[src/rtl/bus_arbiter2_pkg.sv]
// ---------------------------------------------------------------------------
// bus_arbiter2_pkg
//   Shared definitions for the two-master bus arbiter:
//     - FSM state encodings (kept as plain 2-bit constants so they match the
//       values older blocks and debug scripts expect),
//     - priority-mode selectors,
//     - a helper that sizes the beat counter from MAX_HOLD.
// ---------------------------------------------------------------------------
package bus_arbiter2_pkg;

  typedef logic [1:0] arb_state_t;

  localparam arb_state_t ST_IDLE = 2'd0;
  localparam arb_state_t ST_OWN0 = 2'd1;
  localparam arb_state_t ST_OWN1 = 2'd2;

  localparam int PRIO_RR    = 0;
  localparam int PRIO_FIXED = 1;

  // Beat counter must hold the value MAX_HOLD itself; at least one bit so the
  // MAX_HOLD = 0 (forced release disabled) build still has a legal vector.
  function automatic int cnt_width(input int max_hold);
    if (max_hold < 1) begin
      return 1;
    end
    return $clog2(max_hold + 1);
  endfunction

endpackage

[src/rtl/bus_arbiter2_hold_counter.sv]
// ---------------------------------------------------------------------------
// hold_counter
//   Saturating count of accepted beats for the current bus owner. Used by the
//   arbiter to decide when a long burst must hand the bus to a waiting master.
//
// Ports
//   clk       in   clock, rising edge
//   reset_n   in   asynchronous active-low reset (count -> 0)
//   clr       in   clear the count (new owner / release); wins over inc
//   inc       in   one beat accepted this cycle
//   at_max    out  the count is at MAX_HOLD once this cycle's beat is included;
//                  always 0 when MAX_HOLD = 0
// ---------------------------------------------------------------------------
module hold_counter
  import bus_arbiter2_pkg::*;
#(
  parameter int MAX_HOLD = 16,
  parameter int CNT_W    = cnt_width(MAX_HOLD)
) (
  input  logic clk,
  input  logic reset_n,
  input  logic clr,
  input  logic inc,
  output logic at_max
);

  localparam bit             FORCE_EN = (MAX_HOLD != 0);
  localparam logic [CNT_W-1:0] MAX_C  = CNT_W'(MAX_HOLD);
  // One below the limit; pinned to 0 when the limit is disabled so the
  // constant never wraps.
  localparam logic [CNT_W-1:0] MAX_M1 = CNT_W'(FORCE_EN ? MAX_HOLD - 1 : 0);

  logic [CNT_W-1:0] cnt_q;
  logic [CNT_W-1:0] cnt_d;

  always_comb begin
    cnt_d = cnt_q;
    if (clr) begin
      cnt_d = '0;
    end else if (inc && (cnt_q != MAX_C)) begin
      cnt_d = cnt_q + CNT_W'(1);
    end
  end

  always_ff @(posedge clk or negedge reset_n) begin
    if (!reset_n) begin
      cnt_q <= '0;
    end else begin
      cnt_q <= cnt_d;
    end
  end

  // Look-ahead: the beat being accepted now is the one that reaches the
  // limit, so the arbiter can release on this same edge. A counter already
  // saturated (other master arrived late) also qualifies.
  always_comb begin
    at_max = 1'b0;
    if (FORCE_EN) begin
      at_max = (cnt_q == MAX_C) || (inc && (cnt_q == MAX_M1));
    end
  end

endmodule

[src/rtl/bus_arbiter2.sv]
// ---------------------------------------------------------------------------
// bus_arbiter2
//   Two-master arbiter for one shared bus: requester 0 is the CPU memory
//   port, requester 1 the VGA framebuffer reader. Grants are held across
//   multi-beat bursts, handed over back-to-back when the other master is
//   waiting, and optionally forced off after MAX_HOLD accepted beats.
//   The sel output steers the external busMux2_1 owned by the parent.
//
// Parameters
//   MAX_HOLD   accepted beats before forced release (0 disables)
//   PRIO_MODE  PRIO_RR: ties go to the master that did not own last
//              PRIO_FIXED: ties go to requester 1
//
// Ports
//   clk        in   clock, rising edge
//   reset_n    in   asynchronous active-low reset
//   req0/req1  in   request; held high until the final beat is accepted
//   last0/1    in   current beat of that requester is its last
//   bus_ready  in   slave accepts the current beat
//   gnt0/gnt1  out  ownership (registered, mutually exclusive)
//   sel        out  mux select, 1 = requester 1 (registered, holds in idle)
//   bus_busy   out  gnt0 | gnt1 (registered)
//
//   state   | meaning
//   --------+----------------------------------
//   ST_IDLE | nobody owns the bus
//   ST_OWN0 | requester 0 owns the bus, sel = 0
//   ST_OWN1 | requester 1 owns the bus, sel = 1
// ---------------------------------------------------------------------------
module bus_arbiter2
  import bus_arbiter2_pkg::*;
#(
  parameter int MAX_HOLD  = 16,
  parameter int PRIO_MODE = PRIO_RR
) (
  input  logic clk,
  input  logic reset_n,
  input  logic req0,
  input  logic last0,
  input  logic req1,
  input  logic last1,
  input  logic bus_ready,
  output logic gnt0,
  output logic gnt1,
  output logic sel,
  output logic bus_busy
);

  arb_state_t state_q;
  arb_state_t state_d;
  logic       last_owner_q;
  logic       last_owner_d;
  logic       gnt0_q;
  logic       gnt0_d;
  logic       gnt1_q;
  logic       gnt1_d;
  logic       sel_q;
  logic       sel_d;
  logic       bus_busy_q;
  logic       bus_busy_d;

  logic acc0;
  logic acc1;
  logic rel0;
  logic rel1;
  logic cnt_clr;
  logic at_max;

  assign acc0 = gnt0_q & req0 & bus_ready;
  assign acc1 = gnt1_q & req1 & bus_ready;

  // Release: final beat accepted, hold limit hit while the other master
  // waits, or the owner dropped its request (abort).
  assign rel0 = (acc0 & (last0 | (at_max & req1))) | ~req0;
  assign rel1 = (acc1 & (last1 | (at_max & req0))) | ~req1;

  always_comb begin
    state_d      = state_q;
    last_owner_d = last_owner_q;

    case (state_q)
      ST_IDLE: begin
        if (req0 && req1) begin
          if (PRIO_MODE == PRIO_FIXED) begin
            state_d = ST_OWN1;
          end else begin
            state_d = last_owner_q ? ST_OWN0 : ST_OWN1;
          end
        end else if (req0) begin
          state_d = ST_OWN0;
        end else if (req1) begin
          state_d = ST_OWN1;
        end
      end
      ST_OWN0: begin
        if (rel0) begin
          state_d = req1 ? ST_OWN1 : ST_IDLE;
        end
      end
      ST_OWN1: begin
        if (rel1) begin
          state_d = req0 ? ST_OWN0 : ST_IDLE;
        end
      end
      default: begin
        state_d = ST_IDLE;
      end
    endcase

    if ((state_d == ST_OWN0) && (state_q != ST_OWN0)) begin
      last_owner_d = 1'b0;
    end else if ((state_d == ST_OWN1) && (state_q != ST_OWN1)) begin
      last_owner_d = 1'b1;
    end
  end

  // Any change of owner (grant, handover, release) restarts the beat count.
  assign cnt_clr = (state_d != state_q);

  hold_counter #(
    .MAX_HOLD (MAX_HOLD)
  ) u_hold_counter (
    .clk     (clk),
    .reset_n (reset_n),
    .clr     (cnt_clr),
    .inc     (acc0 | acc1),
    .at_max  (at_max)
  );

  // Outputs are registered from the next state so they change on the same
  // edge as the state; sel keeps its value through idle to avoid mux toggles.
  always_comb begin
    gnt0_d     = (state_d == ST_OWN0);
    gnt1_d     = (state_d == ST_OWN1);
    bus_busy_d = gnt0_d | gnt1_d;
    sel_d      = sel_q;
    if (gnt1_d) begin
      sel_d = 1'b1;
    end else if (gnt0_d) begin
      sel_d = 1'b0;
    end
  end

  always_ff @(posedge clk or negedge reset_n) begin
    if (!reset_n) begin
      state_q      <= ST_IDLE;
      last_owner_q <= 1'b1;
      gnt0_q       <= 1'b0;
      gnt1_q       <= 1'b0;
      sel_q        <= 1'b0;
      bus_busy_q   <= 1'b0;
    end else begin
      state_q      <= state_d;
      last_owner_q <= last_owner_d;
      gnt0_q       <= gnt0_d;
      gnt1_q       <= gnt1_d;
      sel_q        <= sel_d;
      bus_busy_q   <= bus_busy_d;
    end
  end

  assign gnt0     = gnt0_q;
  assign gnt1     = gnt1_q;
  assign sel      = sel_q;
  assign bus_busy = bus_busy_q;

endmodule

[config.mk]
export PLATFORM = asap7
export DESIGN_NAME = bus_arbiter2
export DESIGN_NICKNAME = d
export VERILOG_FILES = /design/src/rtl/bus_arbiter2_pkg.sv /design/src/rtl/bus_arbiter2_hold_counter.sv /design/src/rtl/bus_arbiter2.sv
export SDC_FILE = /design/constraint.sdc
export NUM_CORES = 1
export LEC_CHECK = 0
export BUFFER_PORTS_ARGS = -buffer_cell BUFx2_ASAP7_75t_R
export CORE_AREA = 1 1 5.5 5.7
export CORNER = TC
export DETAILED_ROUTE_END_ITERATION = 10
export DIE_AREA = 0 0 6.5 6.7
export PLACE_DENSITY = 0.72
export RECOVER_POWER = 25
export SLEW_MARGIN = 15
export SYNTH_ARGS = -nofsm -noshare
export SYNTH_HDL_FRONTEND = slang
export SYNTH_HIERARCHICAL = 1
export SYNTH_MINIMUM_KEEP_SIZE = 0
export SYNTH_SLANG_ARGS = --single-unit
[constraint.sdc]
# times in ps, capacitances in fF
create_clock -name clk -period 420 [get_ports clk]
set_input_delay 21 -clock clk [delete_from_list [all_inputs] [get_ports clk]]
set_output_delay 21 -clock clk [all_outputs]
set_load 2 [all_outputs]
==> metrics list, run 1 <==
- Of the cells placed in the final design, the portion with a size suffix greater than 1 is 0.358.
- Across every metal layer, demand over resource in global routing totals 0.0528.
- Post-route total power: 0.000123 W
- Highest Clock Rate: 2480 MHz
- Number of max-cap violations: 0
- The analysis attributes to cell leakage a power of 7.87 nW.
- Dividing the final minimum period by the clock period gives 0.960.
* Endpoint kind of the worst setup timing path: flop
* Primary flip-flop cell chosen by synthesis mapping: DFFASRHQNx1_ASAP7_75t_R
* Setup slack of the worst register-to-register path: 17 ps
- Arrival time at the worst endpoint: 440 ps
- After detailed routing, the number of vias per cell comes to 5.36.
* DR vias: 691
- In this run the cell area of the synthesized design comes to 10.3 µm².
* Fin. max-slew vios: 0
* Total number of nets in the final design: 104
- The first global-routing pass estimated 282 µm of wire.
- Total number of placement rows: 17
- The biggest area contributor in the post-synthesis netlist is DFFASRHQNx1_ASAP7_75t_R.
- For this run, the register share of the synthesized area comes to 0.368.
- After detailed routing, the average wire length per cell comes to 1.28 µm.
- Setup TNS Final: 0 ps
* Clk sinks: 10
* Clk_skew: 3.08 ps
* Total Routed Length: 165 µm
- Port Buf Inserts: 10
- Async set or reset register ratio after synthesis: 1.00
* Synth top area cells: DFFASRHQNx1_ASAP7_75t_R, NAND2x1_ASAP7_75t_R, AO31x2_ASAP7_75t_R
- Worst supply voltage drop on vdd: 0.00365 V
- The die is 6.50 µm wide.
* CTS tree: built
* Relative area change from synthesis to final layout: 20.4%
- CTS built an H-tree with a depth of 1.
- The final number of hold-violating endpoints is 0.
- Setup repair after global routing left no endpoint under its margin.
- The via count of the first global-routing pass was 681.
- The HPWL after detailed placement is 129 µm.
- The tightest min-delay check is of the input pin to asynchronous set/reset pin type.
- Setup repair bufs after CTS: 0
- Peak fanout along the critical path: 5
- I/O pin total: 11
- Nature of the critical path startpoint: flop
* Floorplan Core Area: 20.3 µm²
- Gates resized during post-CTS repair numbered 0.
* Setup-violating endpoint count in the final report: 0
- Slowest cell on crit path: DFFASRHQNx1_ASAP7_75t_R
* CTS max path bufs: 2
* Pre-Repair DR Iteration Count: 2
- Ordered list of cells on the worst path: INVx5, AO22x1, AND2x2, INVx2, OR5x1, OAI21x1, AO21x1, AOI211x1, NAND2x1, OA21x2, INVx1, AND2x4
- The critical path contains buffers and inverters numbering 3 combined.
- Number of warnings reported in the yosys synthesis log: 33
* Worst slew margin relative to its limit: 0.800
- WP data required: 457 ps
- The average instance in the mapped netlist occupies 0.141 µm².
- The synthesized design contains 10 register bits.
* ANT cells: 0
- For this block, the initial DRC count from the detailed router was 6.
* Buffer cell driving the clock tree root: BUFx2_ASAP7_75t_R
- The clock period could shrink to 403 ps.
- Synth cell types: 30
- In this design, the largest share of critical-path delay is due to simple AND/OR/NAND/NOR gates.
- The die is 6.70 µm tall.
- Once detail routing completed, the nets flagged for antenna violations numbered 0.
- On the worst path, the slowest cell contributes a delay of 76 ps.
- Filler cells: 118
- Result of the run: finished, final reports clean
- Power spread over the standard cell area amounts to 9890 nW/µm².
- Number of buffers added by the clock tree synthesis step: 3
- At the pin with the least slew margin, the transition time is 64.0 ps.
- For this configuration, the core starts out at a cell density of 0.506.
- The die covers 43.6 µm².
- The worst setup path is of the flop to flop kind.
* Total gr overflow: 0
- Post-Syn Instances: 73
- Number of design rule violations left after detail routing: 0
* Area share of the largest cell type after synthesis: 0.368
- At the later pin of the worst-skew pair, clock insertion delay measures 39 ps.
- Routability-driven placement finished with a final weighted congestion of 0.503.
* Largest net degree at the start of global routing: 10
- Clock-pin slew was measured on the worst setup and hold paths at 18 ps.
[Yosys cell counts (2+ instances only)]
cell type,instances
INVx1_ASAP7_75t_R,7
AND2x2_ASAP7_75t_R,4
OAI21x1_ASAP7_75t_R,3
AO31x2_ASAP7_75t_R,2
OR2x2_ASAP7_75t_R,2
NOR2x1_ASAP7_75t_R,2
BUFx3_ASAP7_75t_R,2
OR4x1_ASAP7_75t_R,2
AO21x1_ASAP7_75t_R,2
OR3x1_ASAP7_75t_R,3
OA21x2_ASAP7_75t_R,2
TIEHIx1_ASAP7_75t_R,2
AOI21x1_ASAP7_75t_R,2
DFFASRHQNx1_ASAP7_75t_R,10
AND3x1_ASAP7_75t_R,4
NAND2x1_ASAP7_75t_R,9
OA31x2_ASAP7_75t_R,2
[worst register-to-register path, delay by kind of cell, from the launching register on]
| family | cells | stage delay [ps] |
|---|---|---|
| buffers and inverters | 3 | 44 |
| flip-flops | 1 | 76 |
| AND/OR/NAND/NOR | 4 | 141 |
| AO/OA/AOI/OAI | 5 | 140 |
[layout make-up]
| cell class | count | area, µm² | area share |
|---|---|---|---|
| multi-input cells | 47 | 5.29 | 0.427 |
| flip-flops and latches | 10 | 3.79 | 0.306 |
| repair buffers | 15 | 1.12 | 0.0906 |
| well taps | 34 | 0.991 | 0.0800 |
| inverters | 10 | 0.539 | 0.0435 |
| tie cells | 10 | 0.437 | 0.0353 |
| clock buffers | 3 | 0.219 | 0.0176 |
[final timing paths]
| path | cells after the start | startpoint | to |
|---|---|---|---|
| setup / recovery | 12 | state_q[1] | u_hold_counter/cnt_q[4] |
| hold / removal | 3 | reset_n | last_owner_q |
| setup reg to reg | 12 | state_q[1] | u_hold_counter/cnt_q[4] |
| hold reg to reg | 2 | sel | sel |
| max in group asynchronous | 4 | reset_n | bus_busy |
| min in group clk | 3 | bus_ready | state_q[1] |
[power by group]
part	leakage, nW	internal (W)	total [W]	switching, W
clock	0.205	0.00000734	0.0000159	0.00000851
combinational	6.08	0.0000300	0.0000651	0.0000351
sequential	1.58	0.0000338	0.0000416	0.00000788
[cell families after synthesis]
logic type | count (synthesis) | share of synthesized area
and+or+nand+nor | 30 | 0.275
AOI/OAI and AO/OA | 16 | 0.222
buffers and inverters | 14 | 0.109
xor gates and xnor gates | 1 | 0.0170
other | 2 | 0.00850
DFF | 10 | 0.368
[timing repair]
item | CTS | global route
endpoints found under the hold margin | 10 | 0
endpoints found under the setup margin | 0 | 0
hold buffers | 3 | 0
[sequential cells by signal (all words and copies together) (netlist names)]
register,cells
sel,1
state_q,2
u_hold_counter/cnt_q,5
last_owner_q,1
bus_busy,1
[placed cells by master, fill, tap and decap left out, drive strengths merged]
master     count
OR3            3
DFFASRHQN     10
AO22           1
NOR3           1
OR2            2
TIEHI         10
AND2           5
OR5            1
AO21           2
INV           10
BUF           18
AND4           1
XNOR2          1
OA31           2
AOI211         1
OR4            2
NAND2          9
OA21           2
NOR2           2
AOI21          2
AO31           2
AND3           4
OAI21          3
AO32           1
[metrics by stage]
step / instances / hold WS, ps / cell area (µm²) / util / setup WS [ps]
2_1_floorplan: 81 / -5.67 / 10.6 / - / 24.2
3_3_place_gp: 123 / 23.7 / 12.0 / 0.588 / 21.7
3_5_place_dp: 123 / 23.8 / 12.0 / 0.588 / 21.0
4_1_cts: 129 / 2.51 / 12.4 / 0.610 / 17.8
5_1_grt: 129 / 4.20 / 12.4 / 0.610 / 2.92
6_report: 129 / 4.30 / 12.4 / 0.610 / 16.7
[per-layer routing]
layer	wire length, µm	up-vias	GRT usage
M4	16	5	0.0185
M6	0	0	0
M3	78	33	0.0973
M5	5	0	0.0236
M7	0	-	0
M1	-	277	-
M2	65	376	0.121
Power figures use the tool's default switching activity.
==> run 2: changes to the inputs <==
Settings changed: HOLD_SLACK_MARGIN set to 15.0, PLACE_DENSITY 0.72 to 0.75.
==> metrics list, run 2 (synthesis gave the netlist of run 1 again) <==
* Relative area change from synthesis to final layout: 20.4%
* WL per Instance: 1.19 µm
* Maximum single-stage delay on the critical path: 71 ps
- The net count of the finished layout is 104.
- Peak fanout along the critical path: 5
* Setup repair bufs after CTS: 0
- The via count of the first global-routing pass came to 656.
- Clock latency of the later-clocked register in the worst-skew pair: 39 ps
- Floorplan Core Area: 20.3 µm²
- Entering global routing, the biggest net connects 11 pins.
- I/O pin total: 11
* Busiest metal layer after global routing: M2
- Via-to-Cell Ratio: 5.39
- The count of buffers added on input and output ports is 10.
* Ordered list of cells on the worst path: INVx3, AO22x1, AND2x2, INVx2, OR5x1, OAI21x1, AO21x1, AOI211x1, NAND2x1, OA21x2, INVx1, AND2x4
* Number of max-cap violations: 0
- Setup total negative slack on the finished layout was measured at 0 ps.
- The routed design has 153 µm of wire.
- Highest Clock Rate: 2470 MHz
* Non-Filler Instances: 129
- Dividing total power by cell area gives a power density of 9930 nW/µm².
* HPWL after DPL: 128 µm
- The flow ran to the end, and the final reports show no timing, DRC or antenna violations.
- The die is 6.70 µm tall.
* Clk_skew: 2.11 ps
- Total non-filler cell area in the finished layout: 12.4 µm²
* Worst hold slack across all endpoints: 25.5 ps
- Leakage: 7.87 nW
- The final number of hold-violating endpoints was 0.
- Min setup slack post-route: 15.5 ps
* Total die area: 43.6 µm²
- Die Span X: 6.50 µm
- Number of buffers added by the clock tree synthesis step: 3
* Placement-stage cell area: 12.0 µm²
* Worst supply voltage drop on vdd: 0.00399 V
- The repair_antennas step left the layout with diodes totalling 0.
- At the worst endpoint, the arrival time is 439 ps.
* Clock edge transition at the registers on the reported setup and hold paths: 18 ps
* Slowest cell on crit path: DFFASRHQNx1_ASAP7_75t_R
* Total track usage: 0.0510
* Wire length of the first global-routing pass: 275 µm
- The largest registers in the layout are u_hold_counter/cnt_q: 5 flops, state_q: 2 flops.
* CTS HTree Levels: 1
- The congestion estimate from routability-driven global placement came to 0.494.
- M2 track demand over resource: 0.110
- Total number of placement rows: 17
- The register with the most flip-flops in the layout has 5 of them.
- Setup violations remaining at the end of the flow were counted as 0.
- The detail route stage leaves a number of antenna-violating nets equal to 0.
- Clk sinks: 10
- For this configuration, the core starts out at a cell density of 0.506.
- Counting along the longest clock path gives a buffer depth of 2.
- Hold Crit Class: input pin to asynchronous set/reset pin
- Commonest non-fill, non-tap cells in the layout: BUFx2_ASAP7_75t_R, DFFASRHQNx1_ASAP7_75t_R, TIEHIx1_ASAP7_75t_R, NAND2x1_ASAP7_75t_R, INVx1_ASAP7_75t_R
- Pre-Repair DR Iteration Count: 2
* Fin. max-slew vios: 0
- The routed layout has 695 vias.
* Worst slew margin relative to its limit: 0.798
- Tightest Pin Transition: 64.7 ps
* Most common library cell in the layout ignoring fill and taps: BUFx2_ASAP7_75t_R
- Summed over all layers, the global routing overflow is 0.
* Final worst path period share: 0.963
* Initial DRC count: 5
- WP data required: 454 ps
- The worst path in the final design needs a cycle of 404 ps, including I/O delays and setup.
- CTS tree: built
* Nature of the critical path startpoint: flop
- STA classifies the critical path endpoint as a flop.
* M3 track demand over resource in global routing: 0.0928
* Register with the highest flop count: u_hold_counter/cnt_q
- Post-Place Setup Slack: 19.9 ps
* Placed Cells incl. Taps: 123
- RSZ-0062 raised after global routing: no
- Number of design rule violations left after detail routing: 0
- Share of post-route cells with drive strength above 1: 0.358
- The tree is rooted in a BUFx2_ASAP7_75t_R.
* Setup Crit Path Kind: flop to flop
* GR Layer Usage M4: 0.0194
## run 2: per-layer routing
metal	up-vias	wire, µm
M4	5	19
M5	0	5
M1	277	-
M6	0	0
M7	-	0
M3	40	70
M2	373	56
## run 2: final timing paths
kind | slack [ps] | end | startpoint | depth (start not counted)
setup / recovery | 16 | u_hold_counter/cnt_q[4] | state_q[0] | 12
hold / removal | 26 | u_hold_counter/cnt_q[3] | reset_n | 4
setup reg to reg | 16 | u_hold_counter/cnt_q[4] | state_q[0] | 12
hold reg to reg | 69 | sel | sel | 2
max in group asynchronous | 359 | last_owner_q | reset_n | 4
min in group clk | 31 | state_q[1] | bus_ready | 3
## run 2: through the flow
step,util,total power [W]
global placement,0.588,0.000106
global route,0.610,0.000128
finish,0.610,0.000123
CTS,0.610,0.000124
floorplan,-,0.000103
detailed placement,0.588,0.000107
## run 2: final cells by class
cell class | instances | area (µm²)
sequential | 10 | 3.79
clock buffer | 3 | 0.219
fill | 121 | 7.93
inverter | 10 | 0.539
tap | 34 | 0.991
timing repair buffer | 15 | 1.12
tie | 10 | 0.437
multi-input combinational | 47 | 5.29
## run 2: report_power, final
group | switching (W) | total (W) | leakage, nW | internal, W
clock | 0.00000888 | 0.0000162 | 0.205 | 0.00000735
sequential | 0.00000807 | 0.0000418 | 1.58 | 0.0000337
combinational | 0.0000351 | 0.0000651 | 6.08 | 0.0000300
## run 2: worst max-delay path, delay by kind of cell, from the launching register on
family	cells	cell delay (ps)
compound gates	5	140
buf+inv	3	47
flops	1	71
simple gates	4	140
## run 2: timing repair
action	4_1_cts	5_1_grt
endpoints found under the setup margin	0	0
endpoints found under the hold margin	10	0
hold buffers	3	0
resized for setup	0	0
==> run 3: changes to the inputs <==
Settings changed: ABC_AREA set to 1, CORE_AREA 1 1 5.5 5.7 to 1 1 5.8 6, DIE_AREA 0 0 6.5 6.7 to 0 0 6.8 7, PLACE_DENSITY 0.75 to 0.78.
==> metrics list, run 3 <==
- Post-Syn Instances: 97
- The initial utilization of the core area, before any placement, comes to 0.541.
* Total number of placement rows: 18
- Combinational group share of total power: 0.591
- Primary flip-flop cell chosen by synthesis mapping: DFFASRHQNx1_ASAP7_75t_R
- Dividing the detail-routed wire length by the instance count gives 1.15 µm.
- Relative area change from synthesis to final layout: 19.7%
* Result of the run: finished, final reports clean
* Clock latency of the later-clocked register in the worst-skew pair: 40 ps
- The worst setup path is captured at a flop.
- TritonCTS built the clock tree.
* Power dissipated by switching net loads: 0.0000794 W
* Async set or reset register ratio after synthesis: 1.00
* Number of flip-flops in the largest register: 5
- Number of storage elements in the synthesis netlist: 10
- Height of the die: 7 µm
* Most common library cell in the layout ignoring fill and taps: BUFx2_ASAP7_75t_R
- Yosys printed 33 warnings.
* Share of post-route cells with drive strength above 1: 0.393
* Clk sinks: 10
- Leakage: 10.4 nW
* ANT cells: 0
* Remaining antenna violation count after routing: 0
* Tightest Pin Transition: 59.5 ps
- Placement-stage cell area: 14.3 µm²
* Minimum clock period: 399 ps
- Synthesis instantiated 23 different standard cells from the library.
- After detailed routing, the number of vias per cell comes to 5.03.
* Area of the mapped netlist: 12.5 µm²
- Worst reg2reg path endpoint: u_hold_counter/cnt_q[3]
* Largest net degree at the start of global routing: 11
- Total die area: 47.6 µm²
- WP data required: 442 ps
- Once routing completed, OpenROAD measured the worst setup slack at 21.4 ps.
* Number of buffers added by the clock tree synthesis step: 3
- The region available for standard cell placement spans 23.1 µm².
- Across the VDD grid, the largest voltage drop is 0.00381 V.
- Clk_skew: 2.87 ps
- Port Buf Inserts: 10
- Share of total power in the clock network: 0.155
- Leading registers by flop count: u_hold_counter/cnt_q: 5 flops, state_q: 2 flops
- In this run, the number of DRC markers left after iteration 0 of detailed routing was 18.
- Total track usage: 0.0555
* Final number of hold-violating endpoints: 0
- PD cells: 11000 nW/µm²
- Summed over all layers, the global routing overflow is 0.
- Arrival time at the worst endpoint: 420 ps
- Placed Cells incl. Taps: 151
- Ranked by flip-flop count, first place goes to u_hold_counter/cnt_q.
- Adding up every negative setup slack in the final design gives 0 ps.
- Based on the critical path, the design can be clocked at up to 2510 MHz.
* Total number of nets in the final design: 130
- Clock edge transition at the registers on the reported setup and hold paths: 22 ps
- Number of cell instances on the worst register-to-register path: 16
- The share of synthesized area in the top cell type comes to 0.303.
* Pre-Repair DR Iteration Count: 2
- The worst setup path is launched from a flop.
- Summed over all instances, the cell type with the most area after synthesis is DFFASRHQNx1_ASAP7_75t_R.
- HPWL after DPL: 156 µm
- Setup repair after global routing left no endpoint under its margin.
* Number of max-cap violations: 0
- Worst slew margin relative to its limit: 0.814
- The first global-routing pass estimated 335 µm of wire.
* Leading cell types by count after synthesis: INVx1_ASAP7_75t_R, NAND2x1_ASAP7_75t_R, AOI21x1_ASAP7_75t_R, DFFASRHQNx1_ASAP7_75t_R, OAI21x1_ASAP7_75t_R
* Peak fanout along the critical path: 5
- In the routed design, unresolved DRC markers number 0.
- Total Routed Length: 181 µm
- Post-Syn Area per Cell: 0.129 µm²
- Flop pwr share: 0.254
* Setup-violating endpoint count in the final report: 0
- Setup slack of the worst register-to-register path: 21 ps
- The die is 6.80 µm wide.
* Total non-filler cell area in the finished layout: 15.0 µm²
- Final worst path period share: 0.949
- The critical path is of the flop to flop type.
- The final count of pins violating max slew was 0.
* DR vias: 795
- In the post-synthesis netlist, the biggest area contributors are DFFASRHQNx1_ASAP7_75t_R, AOI21x1_ASAP7_75t_R, NAND2x1_ASAP7_75t_R.
- I/O pin total: 11
* CTS max path bufs: 2
- CTS HTree Levels: 1
- Of the total power, the share spent switching nets is 0.483.
- The tree is rooted in a BUFx2_ASAP7_75t_R.
* Non-Filler Instances: 158
- Timing analysis after detailed placement gives a worst setup slack of 6.34 ps.
- At the end of routability-driven placement, the weighted congestion stood at 0.461.
- Worst hold slack across all endpoints: 25.3 ps
- The via count of the first global-routing pass is 840.
- Hold Crit Class: input pin to asynchronous set/reset pin
- Commonest non-fill, non-tap cells in the layout: BUFx2_ASAP7_75t_R, NAND2x1_ASAP7_75t_R, INVx1_ASAP7_75t_R, AOI21x1_ASAP7_75t_R
* Sequential cell area fraction in the yosys report: 0.303
- The internal portion of the total power is 0.0000851 W.
- Beginning of the worst register-to-register path: state_q[1]
==> run 3: worst max-delay path by stage <==
| stage | from | endpoint | slack, ps | cells past startpoint |
|---|---|---|---|---|
| CTS | state_q[1] | u_hold_counter/cnt_q[3] | 7 | 16 |
| detailed placement | state_q[1] | u_hold_counter/cnt_q[3] | 6 | 16 |
| global placement | state_q[1] | u_hold_counter/cnt_q[3] | 11 | 16 |
| finish | state_q[1] | u_hold_counter/cnt_q[3] | 21 | 16 |
| floorplan | state_q[1] | u_hold_counter/cnt_q[3] | 8 | 16 |
| global route | state_q[1] | u_hold_counter/cnt_q[3] | 1 | 16 |
==> run 3: final cells by class <==
type                    instances  area [µm²]
repair buffers                 16        1.21
multi-input cells              62        6.98
tie cells                      10       0.437
flip-flops and latches         10        3.79
well taps                      36        1.05
clock buffers                   4       0.394
inverters                      20        1.09
fillers                       134        8.14
==> run 3: kinds of logic (layout without fill, tap and decap cells) <==
| family | count (synthesis) | count (layout) | synth area share |
|---|---|---|---|
| buffers and inverters | 23 | 40 | 0.131 |
| and+or+nand+nor | 37 | 37 | 0.336 |
| DFF | 10 | 10 | 0.303 |
| AOI/OAI and AO/OA | 25 | 25 | 0.223 |
| other | 2 | 10 | 0.00700 |
==> run 3: power groups by stage <==
| stage | combinational [W] | clock, W | sequential, W |
|---|---|---|---|
| 4_1_cts | 0.0000974 | 0.0000259 | 0.0000419 |
| 5_1_grt | 0.000103 | 0.0000270 | 0.0000424 |
| 2_1_floorplan | 0.0000849 | 0 | 0.0000439 |
| 6_report | 0.0000972 | 0.0000255 | 0.0000418 |
| 3_5_place_dp | 0.0000968 | 0 | 0.0000426 |
| 3_3_place_gp | 0.0000959 | 0 | 0.0000424 |
==> run 3: per-stage QoR <==
step | power (W) | util
floorplan | 0.000129 | -
global placement | 0.000138 | 0.621
detailed placement | 0.000139 | 0.621
CTS | 0.000165 | 0.647
global route | 0.000172 | 0.648
finish | 0.000165 | 0.648
==> run 3: critical path: stages, from the launching register on <==
cell and delay [ps]:
DFFASRHQNx1_ASAP7_75t_R 72, INVx4_ASAP7_75t_R 16, NAND3x1_ASAP7_75t_R 22, OAI21x1_ASAP7_75t_R 31, INVx3_ASAP7_75t_R 14, OR2x6_ASAP7_75t_R 25
NOR2x2_ASAP7_75t_R 12, AO21x1_ASAP7_75t_R 27, AOI21x1_ASAP7_75t_R 14, INVx1_ASAP7_75t_R 11, AOI21x1_ASAP7_75t_R 22, OAI21x1_ASAP7_75t_R 25
AOI21x1_ASAP7_75t_R 20, NAND2x1_ASAP7_75t_R 15, INVx2_ASAP7_75t_R 20, OAI21x1_ASAP7_75t_R 17, AOI21x1_ASAP7_75t_R 14
==> run 3: repair_timing <==
| item | 4_1_cts | 5_1_grt |
|---|---|---|
| setup endpoints to repair | 0 | 3 |
| hold buffers | 3 | 0 |
| hold endpoints to repair | 10 | 0 |
| setup buffers | 0 | 0 |
| resized for setup | 0 | 1 |
==> run 3: layer usage <==
| layer | global-route usage | wire, µm | up-vias |
|---|---|---|---|
| M2 | 0.108 | 65 | 427 |
| M7 | 0 | 0 | - |
| M6 | 0 | 0 | 0 |
| M5 | 0.0213 | 5 | 0 |
| M4 | 0.0195 | 12 | 10 |
| M1 | - | - | 334 |
| M3 | 0.120 | 96 | 24 |
